## config.mk

```make
export PLATFORM = ihp-sg13g2
export DESIGN_NAME = rv32_pipeline_ctrl
export DESIGN_NICKNAME = d
export VERILOG_FILES = /design/src/rtl/rv32_pipeline_ctrl_pkg.sv /design/src/rtl/rv32_pipeline_ctrl_perf_counters.sv /design/src/rtl/rv32_pipeline_ctrl.sv
export SDC_FILE = /design/constraint.sdc
export NUM_CORES = 1
export LEC_CHECK = 0
export BUFFER_PORTS_ARGS = -buffer_cell sg13g2_buf_4
export CORE_MARGIN = 18
export CORE_UTILIZATION = 30
export CTS_CLUSTER_DIAMETER = 40
export DETAILED_ROUTE_END_ITERATION = 6
export SLEW_MARGIN = 25
export SYNTH_ARGS = -nofsm -noshare
export SYNTH_HDL_FRONTEND = slang
export SYNTH_HIERARCHICAL = 1
export SYNTH_SLANG_ARGS = --single-unit
```

## constraint.sdc

```tcl
create_clock -name i_clk -period 2.1 [get_ports i_clk]
set_clock_uncertainty 0.1 [all_clocks]
set_input_delay 0.21 -clock i_clk [delete_from_list [all_inputs] [get_ports i_clk]]
set_output_delay 0.21 -clock i_clk [all_outputs]
set_load 0.05 [all_outputs]
```

## src/rtl/rv32_pipeline_ctrl_pkg.sv

```systemverilog
// Shared types for the rv32 pipeline sequencer: FSM states, the per-stage command bundle and the reset PC.
package rv32_pipeline_ctrl_pkg;

    typedef enum logic [1:0] {
        ST_RUN    = 2'd0,
        ST_DRAIN  = 2'd1,
        ST_HALTED = 2'd2,
        ST_RESUME = 2'd3
    } pipe_ctrl_state_t;

    typedef struct packed {
        logic fetch_hold;
        logic pc_load;
        logic decode_set_nop;
        logic exec_bubble;
        logic pipe_freeze;
    } pipe_cmd_t;

    localparam logic [31:0] RV32_RESET_PC_DEFAULT = 32'h0000_0000;

endpackage

```

## src/rtl/rv32_pipeline_ctrl_perf_counters.sv

```systemverilog
// Free-running stall/flush/halt event counters; wrap modulo 2^32, cleared by synchronous reset.
module rv32_pipe_perf_counters (
    input  logic        i_clk,
    input  logic        i_reset,
    input  logic        i_stall_evt,
    input  logic        i_flush_evt,
    input  logic        i_halt_evt,
    output logic [31:0] o_stall_cnt,
    output logic [31:0] o_flush_cnt,
    output logic [31:0] o_halt_cnt
);
    logic [31:0] r_stall_cnt;
    logic [31:0] r_flush_cnt;
    logic [31:0] r_halt_cnt;

    always_ff @(posedge i_clk) begin
        if (i_reset) begin
            r_stall_cnt <= '0;
            r_flush_cnt <= '0;
            r_halt_cnt  <= '0;
        end else begin
            if (i_stall_evt) r_stall_cnt <= r_stall_cnt + 32'd1;
            if (i_flush_evt) r_flush_cnt <= r_flush_cnt + 32'd1;
            if (i_halt_evt)  r_halt_cnt  <= r_halt_cnt + 32'd1;
        end
    end

    assign o_stall_cnt = r_stall_cnt;
    assign o_flush_cnt = r_flush_cnt;
    assign o_halt_cnt  = r_halt_cnt;
endmodule

```

## src/rtl/rv32_pipeline_ctrl.sv

```systemverilog
// Pipeline sequencer: turns stall/redirect/mem-wait/halt events into per-stage hold/bubble/flush commands.
// Performance counters are built only when RV32_PIPE_PERF_EN is defined; otherwise the count ports read 0.
module rv32_pipeline_ctrl
    import rv32_pipeline_ctrl_pkg::*;
#(
    parameter logic [31:0] RESET_PC     = RV32_RESET_PC_DEFAULT,
    parameter int unsigned DRAIN_CYCLES = 3
) (
    input  logic        i_clk,
    input  logic        i_reset,
    input  logic        i_decode_stall,
    input  logic        i_exec_redirect,
    input  logic [31:0] i_exec_redirect_pc,
    input  logic        i_mem_busy,
    input  logic        i_halt_req,
    input  logic        i_resume_req,
    input  logic [31:0] i_fetch_pc,
    output logic        o_fetch_hold,
    output logic        o_pc_load,
    output logic [31:0] o_pc_load_val,
    output logic        o_decode_set_nop,
    output logic [31:0] o_decode_set_nop_pc,
    output logic        o_exec_bubble,
    output logic        o_pipe_freeze,
    output logic        o_halted,
    output logic        o_halt_ack,
    output logic [31:0] o_stall_cnt,
    output logic [31:0] o_flush_cnt,
    output logic [31:0] o_halt_cnt
);
    localparam logic [3:0] LP_DRAIN = 4'(DRAIN_CYCLES);

    pipe_ctrl_state_t r_state, w_state_nxt;
    logic [3:0]       r_drain_cnt, w_drain_cnt_nxt;
    logic [31:0]      r_resume_pc, w_resume_pc_nxt;
    pipe_cmd_t        w_cmd;
    logic [31:0]      w_pc_load_val;
    logic [31:0]      w_nop_pc;
    logic             w_halt_ack;

    always_ff @(posedge i_clk) begin
        if (i_reset) begin
            r_state     <= ST_RUN;
            r_drain_cnt <= '0;
            r_resume_pc <= RESET_PC;
        end else begin
            r_state     <= w_state_nxt;
            r_drain_cnt <= w_drain_cnt_nxt;
            r_resume_pc <= w_resume_pc_nxt;
        end
    end

    // A redirect always wins the resume PC, even while the pipe is frozen.
    assign w_resume_pc_nxt = i_exec_redirect ? i_exec_redirect_pc :
                             (r_state == ST_RUN && i_halt_req && !i_mem_busy) ? i_fetch_pc :
                             r_resume_pc;

    always_comb begin
        w_cmd           = '0;
        w_pc_load_val   = '0;
        w_nop_pc        = '0;
        w_halt_ack      = 1'b0;
        w_state_nxt     = r_state;
        w_drain_cnt_nxt = r_drain_cnt;
        if (i_reset) begin
            w_cmd.fetch_hold     = 1'b1;
            w_cmd.decode_set_nop = 1'b1;
            w_cmd.exec_bubble    = 1'b1;
            w_cmd.pc_load        = 1'b1;
            w_pc_load_val        = RESET_PC;
            w_nop_pc             = RESET_PC;
        end else if (i_mem_busy) begin
            w_cmd.pipe_freeze = 1'b1;
            w_cmd.fetch_hold  = 1'b1;
        end else begin
            case (r_state)
                ST_RUN: begin
                    if (i_exec_redirect) begin
                        w_cmd.pc_load        = 1'b1;
                        w_pc_load_val        = i_exec_redirect_pc;
                        w_cmd.decode_set_nop = 1'b1;
                        w_nop_pc             = i_exec_redirect_pc;
                    end else if (i_decode_stall) begin
                        w_cmd.fetch_hold  = 1'b1;
                        w_cmd.exec_bubble = 1'b1;
                    end
                    if (i_halt_req) begin
                        w_state_nxt     = ST_DRAIN;
                        w_drain_cnt_nxt = LP_DRAIN;
                    end
                end
                ST_DRAIN: begin
                    w_cmd.fetch_hold     = 1'b1;
                    w_cmd.decode_set_nop = 1'b1;
                    w_nop_pc             = r_resume_pc;
                    if (r_drain_cnt == 4'd0) begin
                        w_state_nxt = ST_HALTED;
                        w_halt_ack  = 1'b1;
                    end else begin
                        w_drain_cnt_nxt = r_drain_cnt - 4'd1;
                    end
                end
                ST_HALTED: begin
                    w_cmd.fetch_hold     = 1'b1;
                    w_cmd.decode_set_nop = 1'b1;
                    w_nop_pc             = r_resume_pc;
                    if (i_resume_req) w_state_nxt = ST_RESUME;
                end
                ST_RESUME: begin
                    w_cmd.pc_load = 1'b1;
                    w_pc_load_val = r_resume_pc;
                    w_state_nxt   = ST_RUN;
                end
                default: w_state_nxt = ST_RUN;
            endcase
        end
    end

    assign o_fetch_hold        = w_cmd.fetch_hold;
    assign o_pc_load           = w_cmd.pc_load;
    assign o_pc_load_val       = w_pc_load_val;
    assign o_decode_set_nop    = w_cmd.decode_set_nop;
    assign o_decode_set_nop_pc = w_nop_pc;
    assign o_exec_bubble       = w_cmd.exec_bubble;
    assign o_pipe_freeze       = w_cmd.pipe_freeze;
    assign o_halted            = !i_reset && (r_state == ST_HALTED);
    assign o_halt_ack          = w_halt_ack;

`ifdef RV32_PIPE_PERF_EN
    logic w_stall_evt;
    logic w_flush_evt;
    logic w_halt_evt;

    assign w_stall_evt = i_mem_busy || (r_state == ST_RUN && !i_exec_redirect && i_decode_stall);
    assign w_flush_evt = i_exec_redirect;
    assign w_halt_evt  = (r_state == ST_HALTED);

    rv32_pipe_perf_counters u_perf (
        .i_clk       (i_clk),
        .i_reset     (i_reset),
        .i_stall_evt (w_stall_evt),
        .i_flush_evt (w_flush_evt),
        .i_halt_evt  (w_halt_evt),
        .o_stall_cnt (o_stall_cnt),
        .o_flush_cnt (o_flush_cnt),
        .o_halt_cnt  (o_halt_cnt)
    );
`else
    assign o_stall_cnt = '0;
    assign o_flush_cnt = '0;
    assign o_halt_cnt  = '0;
`endif
endmodule

```

# After elaboration in Yosys (flattened, before gate mapping)
# Index checks and enable logic that the tools add are counted.
classes:
  n_addsub: 1
  mul: 0
  n_div: 0
  n_lt_le_gt_ge: 0
  n_eq_ne: 7
  shifts: 0
  mux: 32
  n_bitwise: 1
  n_reduce_logical: 12
ops:
  columns: ["cell", "count"]
  rows:
  - ["$mux W32", 7]
  - ["$pmux W32 S2", 2]
  - ["$mux W4", 3]
  - ["$mux W1", 10]
  - ["$mux W2", 4]
  - ["$ne A2 B2 Y1 const B", 4]
  - ["$pmux W2 S4", 1]
  - ["$pmux W4 S2", 1]
  - ["$reduce_and A4 Y1", 2]
  - ["$pmux W1 S2", 3]
  - ["$eq A2 B2 Y1 const B", 2]
  - ["$logic_not A4 Y1", 1]
  - ["$reduce_bool A2 Y1", 2]
  - ["$sub A4 B1 Y4 const B", 1]
  - ["$logic_and A1 B1 Y1", 3]
  - ["$mux W3", 1]
  - ["$eq A2 B1 Y1 const B", 1]
  - ["$logic_not A1 Y1", 2]
  - ["$logic_not A2 Y1", 1]
  - ["$reduce_or A2 Y1", 1]
  - ["$not A1 Y1", 1]
totals:
  register_bits: 38
  latch_bits: 0
  ram_bits: 0
  rom_bits: 0
  inputBits: 71
  output_inout_bits: 167
  wordCells: 56
  mem_count: 0

# Longest topological paths before layout
# Gate-level depths: netlist (run 1).
depth:
  depth_word: 5
  depth_mapped: 7
  ltp_nobuf: 4

# Worst setup path before layout (run 1)
# OpenSTA, ideal clock, no wires.
synth_path:
  path_type: "input-to-output"
  start: "input port i_exec_redirect"
  end: "output port o_decode_set_nop_pc[16]"
  arrival_ps: 1172
  required_ps: 1790
  path_slack_ps: 618
  path_stages: 6
  n_path_buf: 3
  path_cell_list: "buf_8 -> nor2b_2 -> buf_8 -> buf_4 -> nand2_1 -> a221oi_1"
synth_between:
  elab_chain_cells: 4
synth_rtl:
  columns: ["item", "line_no", "text"]
  rows:
  - ["from (decl)", "rv32_pipeline_ctrl.sv:12", "input logic i_exec_redirect,"]
  - ["$mux W32", "rv32_pipeline_ctrl.sv:78", "if (i_exec_redirect) begin"]
  - ["$pmux W32 S2", "rv32_pipeline_ctrl.sv:76", "case (r_state)"]
  - ["$mux W32", "rv32_pipeline_ctrl.sv:72", "end else if (i_mem_busy) begin"]
  - ["$mux W32", "rv32_pipeline_ctrl.sv:65", "if (i_reset) begin"]
  - ["to (decl)", "rv32_pipeline_ctrl.sv:22", "output logic [31:0] o_decode_set_nop_pc,"]
# Every way passes these cells.

# Final worst setup path (run 1)
layout_path:
  start: "register r_state[1]"
  end: "output port o_decode_set_nop_pc[17]"
layout_between:
  elab_chain_cells: 5
  elab_cells_between_ends: 7
  classes_between: "eq/ne: 2; mux: 3; reduce/logical: 2"
layout_rtl:
  columns: ["item", "line_no", "text"]
  rows:
  - ["from (decl)", "rv32_pipeline_ctrl.sv:33", "pipe_ctrl_state_t r_state, w_state_nxt;"]
  - ["from (signal assigned)", "rv32_pipeline_ctrl.sv:47", "r_state <= w_state_nxt;"]
  - ["$eq A2 B2 Y1 / $eq A2 B1 Y1 (equally long branches)", "rv32_pipeline_ctrl.sv:76", null]
  - ["$reduce_or A2 Y1 (no line)", null, null]
  - ["$pmux W32 S2 *", "rv32_pipeline_ctrl.sv:76", null]
  - ["$mux W32 *", "rv32_pipeline_ctrl.sv:72", null]
  - ["$mux W32 *", "rv32_pipeline_ctrl.sv:65", null]
# Mark *: on every way between the ends. The rest lies on a longest branch, timed or not.

==> results of run 1 <==
-- worst max-delay path, delay by kind of cell (launching register included) --
family,cells,cell delay [ns]
DFF,1,0.24
AOI/OAI and AO/OA,2,0.24
buffers and inverters,5,0.80
-- power breakdown --
group	switching [uW]	internal (uW)
registers	36.8	1040
logic	501	243
clock network	205	317
-- cell type report --
type,instances,share of cell area (%)
clock inverters,2,0.111
tie cells,134,9.91
multi-input cells,379,41.5
inverters,3,0.185
repair buffers,225,27.1
flip-flops and latches,38,19.0
clock buffers,9,2.16
-- worst max-delay path by stage --
| stage | from | end | depth (start not counted) |
|---|---|---|---|
| 6_report | r_state[1] | o_decode_set_nop_pc[17] | 7 |
| 5_1_grt | r_state[1] | o_decode_set_nop_pc[8] | 6 |
| 4_1_cts | r_state[1] | o_decode_set_nop_pc[13] | 6 |
| 3_5_place_dp | i_exec_redirect | o_decode_set_nop_pc[13] | 7 |
| 2_1_floorplan | i_exec_redirect | o_decode_set_nop_pc[16] | 6 |
| 3_3_place_gp | i_exec_redirect | o_decode_set_nop_pc[13] | 7 |
-- metrics by stage --
step	std cells	cell area [sq um]	hold WS [ns]
5_1_grt	790	9810	0.119
4_1_cts	790	9810	0.117
3_5_place_dp	779	9590	0.197
3_3_place_gp	779	9590	0.198
6_report	790	9810	0.125
2_1_floorplan	710	8440	0.176
-- layer usage --
layer	wire (um)	vias up	part of all wire, %
Metal2	11500	1916	55
Metal3	8910	57	43
Metal4	409	0	2.0
Metal1	-	2268	-
Metal5	0	-	0
-- flip-flops by register name, summed over array words and instances (netlist names) --
register,count
r_drain_cnt,4
r_resume_pc,32
r_state,2
-- logic make-up (layout without fill, tap and decap cells) --
logic type / Yosys count / in the layout / share of synthesized area [%]
and+or+nand+nor: 276 / 276 / 39.7
DFF: 38 / 38 / 24.9
other: 2 / 134 / 0.194
AOI/OAI and AO/OA: 102 / 102 / 14.6
buffers and inverters: 159 / 239 / 20.4
xor gates and xnor gates: 1 / 1 / 0.194
-- placed cells by master, fill, tap and decap left out, types with 26 or more instances in the layout --
cell type  Yosys  final
buf_4          8    141
tielo          1     96
buf_1        124     81
a21oi_1       53     53
nor3_1        49     49
nand3_1       48     48
dfrbpq_1      38     38
tiehi          1     38
nor2b_1       36     36
nor4_2        30     30
nor2_1        26     26
-- synth_stat cells --
| cell type | instances |
|---|---|
| a21oi_1 | 53 |
| dfrbpq_1 | 38 |
| a221oi_1 | 23 |
| nand2b_1 | 24 |
| nor4_2 | 30 |
| nor4_1 | 4 |
| xor2_1 | 1 |
| and2_1 | 3 |
| buf_4 | 8 |
| a22oi_1 | 18 |
| a21o_1 | 2 |
| nand2_1 | 25 |
| buf_2 | 11 |
| and3_1 | 2 |
| or3_1 | 1 |
| nor3_2 | 21 |
| nor2b_1 | 36 |
| buf_1 | 124 |
| buf_8 | 9 |
| inv_2 | 1 |
| o21ai_1 | 6 |
| tiehi | 1 |
| or2_1 | 5 |
| nand3_1 | 48 |
| buf_16 | 4 |
| tielo | 1 |
| inv_1 | 2 |
| nor2b_2 | 1 |
| nand3b_1 | 1 |
| nor3_1 | 49 |
| nor2_1 | 26 |
==> results.md, run 1 <==
Clocking
* **CTS buffer count** 9
* **clock transition at the registers of the reported paths** 0.03 ns
* **buffers from clock root to sink, at most** 2
* **Resized cells post-CTS** 0
* **insertion delay to the later sink of the worst-skew pair** 0.17 ns
* **root cell of the clock tree** buf_8
* **number of setup buffers added after CTS** 0
* **TritonCTS clock tree** done
* **depth of the CTS H-tree** 3
* **Sinks on Clock Net** 38
* **total of hold buffers inserted after clock tree synthesis** 0

Run
* **number of max-cap violations** 0

Route
* **total wirelength of the detailed-routed design** 20800 um
* **Initial DRT Pass Iterations** 6
* **vias** 4241
* **initial DRC count** 213
* **vias per cell** 5.37
* **remaining antenna violation count** 0
* **number of design rule violations left after detail routing** 0
* **WL/cell** 26.4 um

Synth
* **warning count from the yosys run** 3
* **sequential cell area fraction in the yosys report** 24.9%
* **top-area cell type share of the netlist area** 24.9%
* **netlist area before placement** 0.00748 sq mm
* **Area contributors post-synth** dfrbpq_1 25%, buf_1 12%, nor4_2 8.7%, a21oi_1 6.4%, nor3_1 5.9%
* **flip-flop and latch count after synthesis** 38
* **Unique masters post-synth** 31
* **Mapped Cells** 578
* **syn_area_per_cell** 12.9 sq um
* **Yosys top cell by area** dfrbpq_1

Timing
* **max-fanout violation count** 0
* **number of hold-slack violations in the final timing report** 0
* **final setup margin** 0.334 ns
* **number of endpoints failing setup at the final stage** 0
* **Total Neg Setup Slack** 0 ns
* **pin slew with the least headroom to its limit** 0.361 ns
* **RSZ-0062 raised after global routing** no
* **Worst slew margin** 85.6%
* **count of pins over their slew limit** 0
* **achievable clock frequency** 566 MHz
* **min cycle time layout** 1.77 ns
* **fin crit share** 84.1%

Die
* **number of cell rows** 41
* **full die area** 0.0376 sq mm
* **Chip Height** 194 um
* **I/O pin count** 238
* **Initial Util** 30.7%
* **tap cells** 0
* **die width** 194 um
* **placeable core region** 0.0244 sq mm

Place
* **number of port buffers** 141
* **Placement Setup Slack** 0.398 ns
* **dpl hpwl** 17900 um
* **routability congestion estimate from global placement** 0.555

Setup path
* **beginning of the worst register-to-register path** r_state[0]
* **end of the worst register-to-register path** r_resume_pc[20]
* **worst-path cell chain** buf_1 > buf_1 > buf_1 > buf_1 > a21oi_1 > a221oi_1 > buf_4
* **Worst path max stage delay** 0.24 ns
* **element type at the critical path end** primary output
* **number of cells traversed by the worst register-to-register path** 6
* **slowest cell on the critical path** dfrbpq_1
* **critical path data required time** 1.79 ns
* **Max Fanout on Critical Path** 8
* **critical path class** flip-flop to primary output
* **Critical Path AT** 1.46 ns
* **kind of launch point of the worst setup path** flip-flop
* **reg-to-reg setup timing slack** 0.68 ns
* **Critical Path Most Common Cell** buf_1

Pwr
* **Power Dens Cells** 239 mW/mm^2
* **total chip power** 2350 uW
* **LEAKAGE** 0.953 uW
* **VDD IR-drop max** 3000 uV

Worst hold path
* **HP Class** primary input to flip-flop
* **Worst Hold Path Cells** 3
* **hold endpoint** r_resume_pc[23]
* **start point of the worst min-delay path** i_exec_redirect_pc[23]

GRT
* **Congestion Overflow GR** 0
* **layer with the highest usage** Metal2
* **initial antenna violation count** 0
* **Global Route Metal3 Usage** 10.9%
* **maximum number of pins on one net before global-route repair** 9
* **Global Route Metal2 Usage** 18.5%
* **Total Routing Usage GR** 7.17%
* **global-route wire length before repair** 30500 um
* **via count of the first global-routing pass** 4374
* **GRT Metal4 Usage** 0.0830%

Final layout
* **area occupied by multi-input gates** 0.00408 sq mm
* **share of the core filled with cells in the final layout** 40.2%
* **filler instances** 1616
* **number of nets in the final layout** 861
* **Synth-to-Final Area Change** 31.2%
* **proportion of layout cells with a drive suffix above 1** 26.1%
* **number of antenna repair diodes** 0
* **FF/Latch Area** 0.00186 sq mm

Run status
* **run status** complete, no violations

(Power assumes the default switching activity.)
==> run 2, diff against run 1 <==
--- a/config.mk
+++ b/config.mk
@@ -5,6 +5,7 @@
 export SDC_FILE = /design/constraint.sdc
 export NUM_CORES = 1
 export LEC_CHECK = 0
+export ABC_AREA = 1
 export BUFFER_PORTS_ARGS = -buffer_cell sg13g2_buf_4
 export CORE_MARGIN = 18
 export CORE_UTILIZATION = 30
==> constraint.sdc (replaced) <==
create_clock -name i_clk -period 1.6 [get_ports i_clk]
set_clock_uncertainty 0.1 [all_clocks]
set_input_delay 0.16 -clock i_clk [delete_from_list [all_inputs] [get_ports i_clk]]
set_output_delay 0.16 -clock i_clk [all_outputs]
set_load 0.05 [all_outputs]
==> run 2 against run 1 <==
Net effect: area after synthesis shrank 10%; register-to-register slack lost 0.36 ns; worst hold slack lost 0.060 ns; sequential power grew 31%; via count shrank 18%; core utilization grew 1.3 points; worst setup slack lost 0.22 ns; critical endpoint is now o_decode_set_nop_pc[19].
==> results.md, run 2 <==
Pwr
* **net switching power** 962 uW
* **internal power** 2090 uW
* **clock network power share** 22.1%
* **register share of total power** 46.6%
* **VDD IR-drop max** 4550 uV
* **total chip power** 3050 uW
* **logic gate share of total power** 31.3%
* **LEAKAGE** 0.864 uW
* **fraction of power spent switching nets** 31.5%
* **Power Dens Cells** 334 mW/mm^2

Timing
* **min cycle time layout** 1.49 ns
* **Worst slew margin** 91.0%
* **count of pins over their slew limit** 0
* **Total Neg Setup Slack** 0 ns
* **fin crit share** 92.9%
* **achievable clock frequency** 673 MHz
* **RSZ-0062 raised after global routing** no
* **number of hold-slack violations in the final timing report** 0
* **pin slew with the least headroom to its limit** 0.225 ns
* **max-fanout violation count** 0
* **number of endpoints failing setup at the final stage** 0

Route
* **vias** 3463
* **Initial DRT Pass Iterations** 4
* **remaining antenna violation count** 0
* **initial DRC count** 88
* **total wirelength of the detailed-routed design** 18300 um
* **WL/cell** 24.9 um
* **number of design rule violations left after detail routing** 0
* **vias per cell** 4.72

Die
* **die width** 186 um
* **Initial Util** 30.5%
* **I/O pin count** 238
* **placeable core region** 0.0220 sq mm
* **tap cells** 0
* **Chip Height** 186 um
* **number of cell rows** 39
* **full die area** 0.0345 sq mm

Synth
* **warning count from the yosys run** 3
* **leading register cell type out of synthesis** dfrbpq_1
* **top post-synthesis cells by count** 106 x buf_1, 86 x a21oi_2, 76 x nand2_1
* **syn_area_per_cell** 12.8 sq um
* **Mapped Cells** 526
* **basic-gate share of the synthesized area counting and, or, nand and nor cells** 21.9%
* **sequential cell area fraction in the yosys report** 27.7%
* **flip-flop and latch count after synthesis** 38
* **Area contributors post-synth** dfrbpq_1 28%, a21oi_2 19%, buf_1 11%, nand2_1 8.2%, a21oi_1 6.5%
* **Unique masters post-synth** 24
* **dominant combinational cell family by area after synthesis** compound AO/OA/AOI/OAI gates
* **top-area cell type share of the netlist area** 27.7%
* **xor and xnor area share after synthesis** 0%
* **share of synthesized area spent on multiplexers** 0%
* **Yosys top cell by area** dfrbpq_1
* **compound-gate portion of the synthesized area** 29.8%
* **leading cell type by number of instances after synthesis** buf_1
* **netlist area before placement** 0.00672 sq mm

Final layout
* **number of nets in the final layout** 805
* **filler instances** 1405
* **Biggest register** r_resume_pc
* **commonest non-fill, non-tap cell in the layout** buf_4
* **leading cell types in the layout, fill and taps excluded** 143 x buf_4, 96 x tielo, 86 x a21oi_2, 76 x nand2_1, 48 x a21oi_1
* **biggest regs** r_resume_pc: 32 flops, r_drain_cnt: 4 flops, r_state: 2 flops
* **number of antenna repair diodes** 0
* **proportion of layout cells with a drive suffix above 1** 40.2%
* **Synth-to-Final Area Change** 36.1%
* **number of flip-flops in the largest register** 32

Setup path
* **slowest cell on the critical path** dfrbpq_1
* **Worst path max stage delay** 0.24 ns
* **worst-path cell chain** nand2_2 > inv_4 > nor2_2 > buf_2 > buf_8 > buf_2 > nand2_1 > a21oi_2 > buf_4
* **kind of launch point of the worst setup path** flip-flop
* **Critical Path AT** 1.23 ns
* **critical path class** flip-flop to primary output
* **element type at the critical path end** primary output
* **Critical Path Most Common Cell** buf_2
* **Max Fanout on Critical Path** 8
* **reg-to-reg setup timing slack** 0.32 ns
* **critical path data required time** 1.34 ns
* **Crit path max-delay family** buffers and inverters
* **CP bufs+invs** 5

Worst hold path
* **HP Class** primary input to flip-flop

Clocking
* **buffers from clock root to sink, at most** 2
* **TritonCTS clock tree** done
* **CTS buffer count** 9
* **depth of the CTS H-tree** 3
* **Sinks on Clock Net** 38
* **root cell of the clock tree** buf_8
* **clock transition at the registers of the reported paths** 0.03 ns
* **insertion delay to the later sink of the worst-skew pair** 0.17 ns
* **total of hold buffers inserted after clock tree synthesis** 0

Place
* **routability congestion estimate from global placement** 0.558
* **dpl hpwl** 16100 um
* **number of port buffers** 141

GRT
* **maximum number of pins on one net before global-route repair** 9
* **GRT Metal4 Usage** 0.117%
* **initial antenna violation count** 0
* **Congestion Overflow GR** 0
* **Total Routing Usage GR** 6.86%
* **layer with the highest usage** Metal2
* **Global Route Metal2 Usage** 18.0%
* **global-route wire length before repair** 26700 um
* **via count of the first global-routing pass** 3769
* **Global Route Metal3 Usage** 10.2%

Run
* **number of max-cap violations** 0

Run status
* **run status** complete, no violations

-- run 2: cell count changes after synthesis, sizes merged, moves of 18 or more --
cell,previous run,this run
nand2b,24,2
nor4,34,0
nor3,70,6
nand3,48,8
a221oi,23,0
a22oi,18,0
a21oi,53,134
o21ai,6,35
nand2,25,107
buf,156,131
-- run 2: metal layers --
| layer | wire length, um | vias up |
|---|---|---|
| Metal5 | 0 | - |
| Metal2 | 10500 | 1468 |
| Metal1 | - | 1941 |
| Metal3 | 7450 | 54 |
| Metal4 | 332 | 0 |
-- run 2: kinds of logic (layout without fill, tap and decap cells) --
group / after synthesis / in the layout
buffers and inverters: 145 / 221
flip-flops: 38 / 38
other: 2 / 134
AO/OA/AOI/OAI: 169 / 169
AND/OR/NAND/NOR: 172 / 172
-- run 2: final timing paths --
path / from / endpoint / cells past startpoint
setup / recovery: r_state[1] / o_decode_set_nop_pc[19] / 9
hold / removal: i_reset / r_state[1] / 2
setup reg to reg: r_state[0] / r_resume_pc[8] / 7
hold reg to reg: r_drain_cnt[3] / r_drain_cnt[3] / 2
-- run 2: power by group through the flow --
stage,sequential [uW],combinational [uW],clock (uW)
final,1420,956,674
after global placement,1430,927,0
after CTS,1420,946,696
after floorplan,1420,764,0
after detailed placement,1430,940,0
after global routing,1430,1030,735
-- run 2: worst reg2reg max path, stage by stage, from the launching register on --
cell and delay (ns):
dfrbpq_1 0.23, nor2_2 0.12, nand3_1 0.11, nand2_2 0.12
buf_8 0.12, buf_1 0.17, buf_1 0.14, a21oi_2 0.06
-- run 2: cell type report --
type / count / area [sq um] / area share (%)
clock buffers: 9 / 212 / 2.32
clock inverters: 2 / 10.9 / 0.119
inverters: 14 / 87.1 / 0.952
multi-input cells: 341 / 3470 / 38.0
flip-flops and latches: 38 / 1860 / 20.4
tie cells: 134 / 973 / 10.6
repair buffers: 196 / 2530 / 27.6
-- run 2: metrics by stage --
stage	hold WS [ns]	instance area [sq um]	setup slack (ns)	util [%]	instances
after global routing	0.0582	9150	0.00694	41.6	734
final	0.0650	9150	0.113	41.6	734
after detailed placement	0.218	8890	0.151	40.4	721
after CTS	0.0565	9140	0.0447	41.5	734
after floorplan	0.172	7680	0.299	-	658
after global placement	0.197	8890	0.183	40.4	721
-- run 2: repair_timing --
| item | in CTS | in global routing |
|---|---|---|
| pin swaps | 1 | 0 |
| resized for setup | 1 | 4 |
| endpoints found under the setup margin | 20 | 32 |
| setup buffers | 2 | 0 |
==> run 3, diff against run 2 <==
--- a/config.mk
+++ b/config.mk
@@ -11,8 +11,8 @@
 export CORE_UTILIZATION = 30
 export CTS_CLUSTER_DIAMETER = 40
 export DETAILED_ROUTE_END_ITERATION = 6
+export MAX_ROUTING_LAYER = Metal4
 export SLEW_MARGIN = 25
 export SYNTH_ARGS = -nofsm -noshare
 export SYNTH_HDL_FRONTEND = slang
-export SYNTH_HIERARCHICAL = 1
 export SYNTH_SLANG_ARGS = --single-unit
==> run 3 against run 2 <==
Net effect: highest routed layer unchanged; worst setup slack worse by 0.0014 ns; wire length up 0.16%; fmax about the same; core utilization unchanged; largest power group unchanged.
==> results.md, run 3 <==
Run
* **number of max-cap violations** 0

Synth
* **Area contributors post-synth** dfrbpq_1 28%, a21oi_2 19%, buf_1 11%, nand2_1 8.2%, a21oi_1 6.5%
* **Yosys top cell by area** dfrbpq_1
* **syn_area_per_cell** 12.8 sq um
* **Mapped Cells** 526
* **Unique masters post-synth** 24
* **netlist area before placement** 0.00672 sq mm
* **warning count from the yosys run** 1
* **leading register cell type out of synthesis** dfrbpq_1
* **top-area cell type share of the netlist area** 27.7%
* **top post-synthesis cells by count** 106 x buf_1, 86 x a21oi_2, 76 x nand2_1
* **leading cell type by number of instances after synthesis** buf_1
* **flip-flop and latch count after synthesis** 38
* **sequential cell area fraction in the yosys report** 27.7%

Clocking
* **CTS buffer count** 9
* **depth of the CTS H-tree** 3
* **Sinks on Clock Net** 38
* **root cell of the clock tree** buf_8
* **buffers from clock root to sink, at most** 2
* **TritonCTS clock tree** done
* **insertion delay to the later sink of the worst-skew pair** 0.17 ns
* **total of hold buffers inserted after clock tree synthesis** 0
* **clock transition at the registers of the reported paths** 0.03 ns

GRT
* **Total Routing Usage GR** 9.50%
* **maximum number of pins on one net before global-route repair** 9
* **global-route wire length before repair** 26700 um
* **initial antenna violation count** 0
* **Congestion Overflow GR** 0
* **via count of the first global-routing pass** 3797

Pwr
* **internal power** 2090 uW
* **VDD IR-drop max** 4550 uV
* **Power Dens Cells** 334 mW/mm^2
* **net switching power** 964 uW
* **LEAKAGE** 0.864 uW
* **fraction of power spent switching nets** 31.6%
* **logic gate share of total power** 31.3%
* **register share of total power** 46.6%
* **clock network power share** 22.1%
* **total chip power** 3050 uW

Setup path
* **critical path class** flip-flop to primary output
* **Critical Path Most Common Cell** buf_2
* **Critical Path AT** 1.23 ns
* **worst setup path startpoint** r_state[1]
* **Max Fanout on Critical Path** 8
* **slowest cell on the critical path** dfrbpq_1
* **worst-path cell chain** nand2_2 > inv_4 > nor2_2 > buf_2 > buf_8 > buf_2 > nand2_1 > a21oi_2 > buf_4
* **Crit path max-delay family** buffers and inverters
* **critical path data required time** 1.34 ns
* **Worst path max stage delay** 0.24 ns
* **CP bufs+invs** 5
* **element type at the critical path end** primary output
* **beginning of the worst register-to-register path** r_state[0]
* **kind of launch point of the worst setup path** flip-flop

Timing
* **Worst slew margin** 90.9%
* **max-fanout violation count** 0
* **RSZ-0062 raised after global routing** no
* **achievable clock frequency** 672 MHz
* **fin crit share** 93.0%
* **pin slew with the least headroom to its limit** 0.228 ns
* **min cycle time layout** 1.49 ns
* **Total Neg Setup Slack** 0 ns
* **count of pins over their slew limit** 0
* **number of endpoints failing setup at the final stage** 0
* **number of hold-slack violations in the final timing report** 0

Route
* **Initial DRT Pass Iterations** 4
* **number of design rule violations left after detail routing** 0
* **initial DRC count** 81
* **WL/cell** 24.9 um
* **vias per cell** 4.72
* **vias** 3468
* **total wirelength of the detailed-routed design** 18300 um
* **remaining antenna violation count** 0

Final layout
* **biggest regs** r_resume_pc: 32 flops, r_drain_cnt: 4 flops, r_state: 2 flops
* **leading cell types in the layout, fill and taps excluded** 143 x buf_4, 96 x tielo, 86 x a21oi_2, 76 x nand2_1, 48 x a21oi_1
* **number of antenna repair diodes** 0
* **commonest non-fill, non-tap cell in the layout** buf_4
* **Synth-to-Final Area Change** 36.1%
* **number of nets in the final layout** 805
* **Biggest register** r_resume_pc
* **number of flip-flops in the largest register** 32
* **filler instances** 1405
* **proportion of layout cells with a drive suffix above 1** 40.2%

Die
* **number of cell rows** 39
* **Chip Height** 186 um
* **tap cells** 0
* **I/O pin count** 238
* **Initial Util** 30.5%
* **full die area** 0.0345 sq mm
* **placeable core region** 0.0220 sq mm
* **die width** 186 um

Run status
* **run status** complete, no violations

Place
* **routability congestion estimate from global placement** 0.699
* **number of port buffers** 141
* **dpl hpwl** 16100 um

Worst hold path
* **HP Class** primary input to flip-flop
* **start point of the worst min-delay path** i_reset

[run 3: cell counts in the layout (fill, tap and decap cells not counted)]
Identical to the previous run, type by type.
[run 3: final timing paths]
path | endpoint | cells past startpoint | slack, ns
hold reg to reg | r_drain_cnt[3] | 2 | 0.22
setup reg to reg | r_resume_pc[5] | 7 | 0.31
setup / recovery | o_decode_set_nop_pc[19] | 9 | 0.11
hold / removal | r_state[1] | 2 | 0.07
[run 3: kinds of logic after synthesis]
logic type | share of synthesized area [%]
compound gates | 29.8
simple gates | 21.9
buf+inv | 20.4
flops | 27.7
other cells | 0.216
[run 3: routing by layer]
layer | global-route usage (%) | up-vias | routed length, um | part of all wire (%)
Metal3 | 10.2 | 33 | 7440 | 41
Metal5 | - | - | 0 | 0
Metal2 | 18.0 | 1492 | 10700 | 58
Metal1 | - | 1943 | - | -
Metal4 | 0.117 | 0 | 213 | 1.2
[run 3: through the flow]
step	area [sq um]	cells	util, %	hold WS (ns)	setup slack, ns
finish	9150	734	41.6	0.0666	0.112
detailed placement	8890	721	40.4	0.218	0.151
global route	9150	734	41.6	0.0583	0.00704
CTS	9140	734	41.5	0.0565	0.0447
global placement	8890	721	40.4	0.197	0.183
floorplan	7680	658	-	0.172	0.299
[run 3: area by class of cell]
class                           instances  area [sq um]  share of cell area, %
Multi-Input combinational cell        341          3470                   38.0
Timing Repair Buffer                  196          2530                   27.6
Sequential cell                        38          1860                   20.4
Tie cell                              134           973                   10.6
Clock buffer                            9           212                   2.32
Inverter                               14          87.1                  0.952
Clock inverter                          2          10.9                  0.119
[run 3: power groups by stage]
stage	Combinational, uW	Clock, uW	Sequential, uW
6_report	957	675	1420
5_1_grt	1030	735	1430
4_1_cts	946	696	1420
3_5_place_dp	940	0	1430
3_3_place_gp	927	0	1430
2_1_floorplan	764	0	1420
[run 3: repair_timing]
action                     4_1_cts  5_1_grt
pin swaps                        1        0
setup buffers                    2        0
setup endpoints to repair       20       32
cloned                           0        0
gates resized for setup          1        4
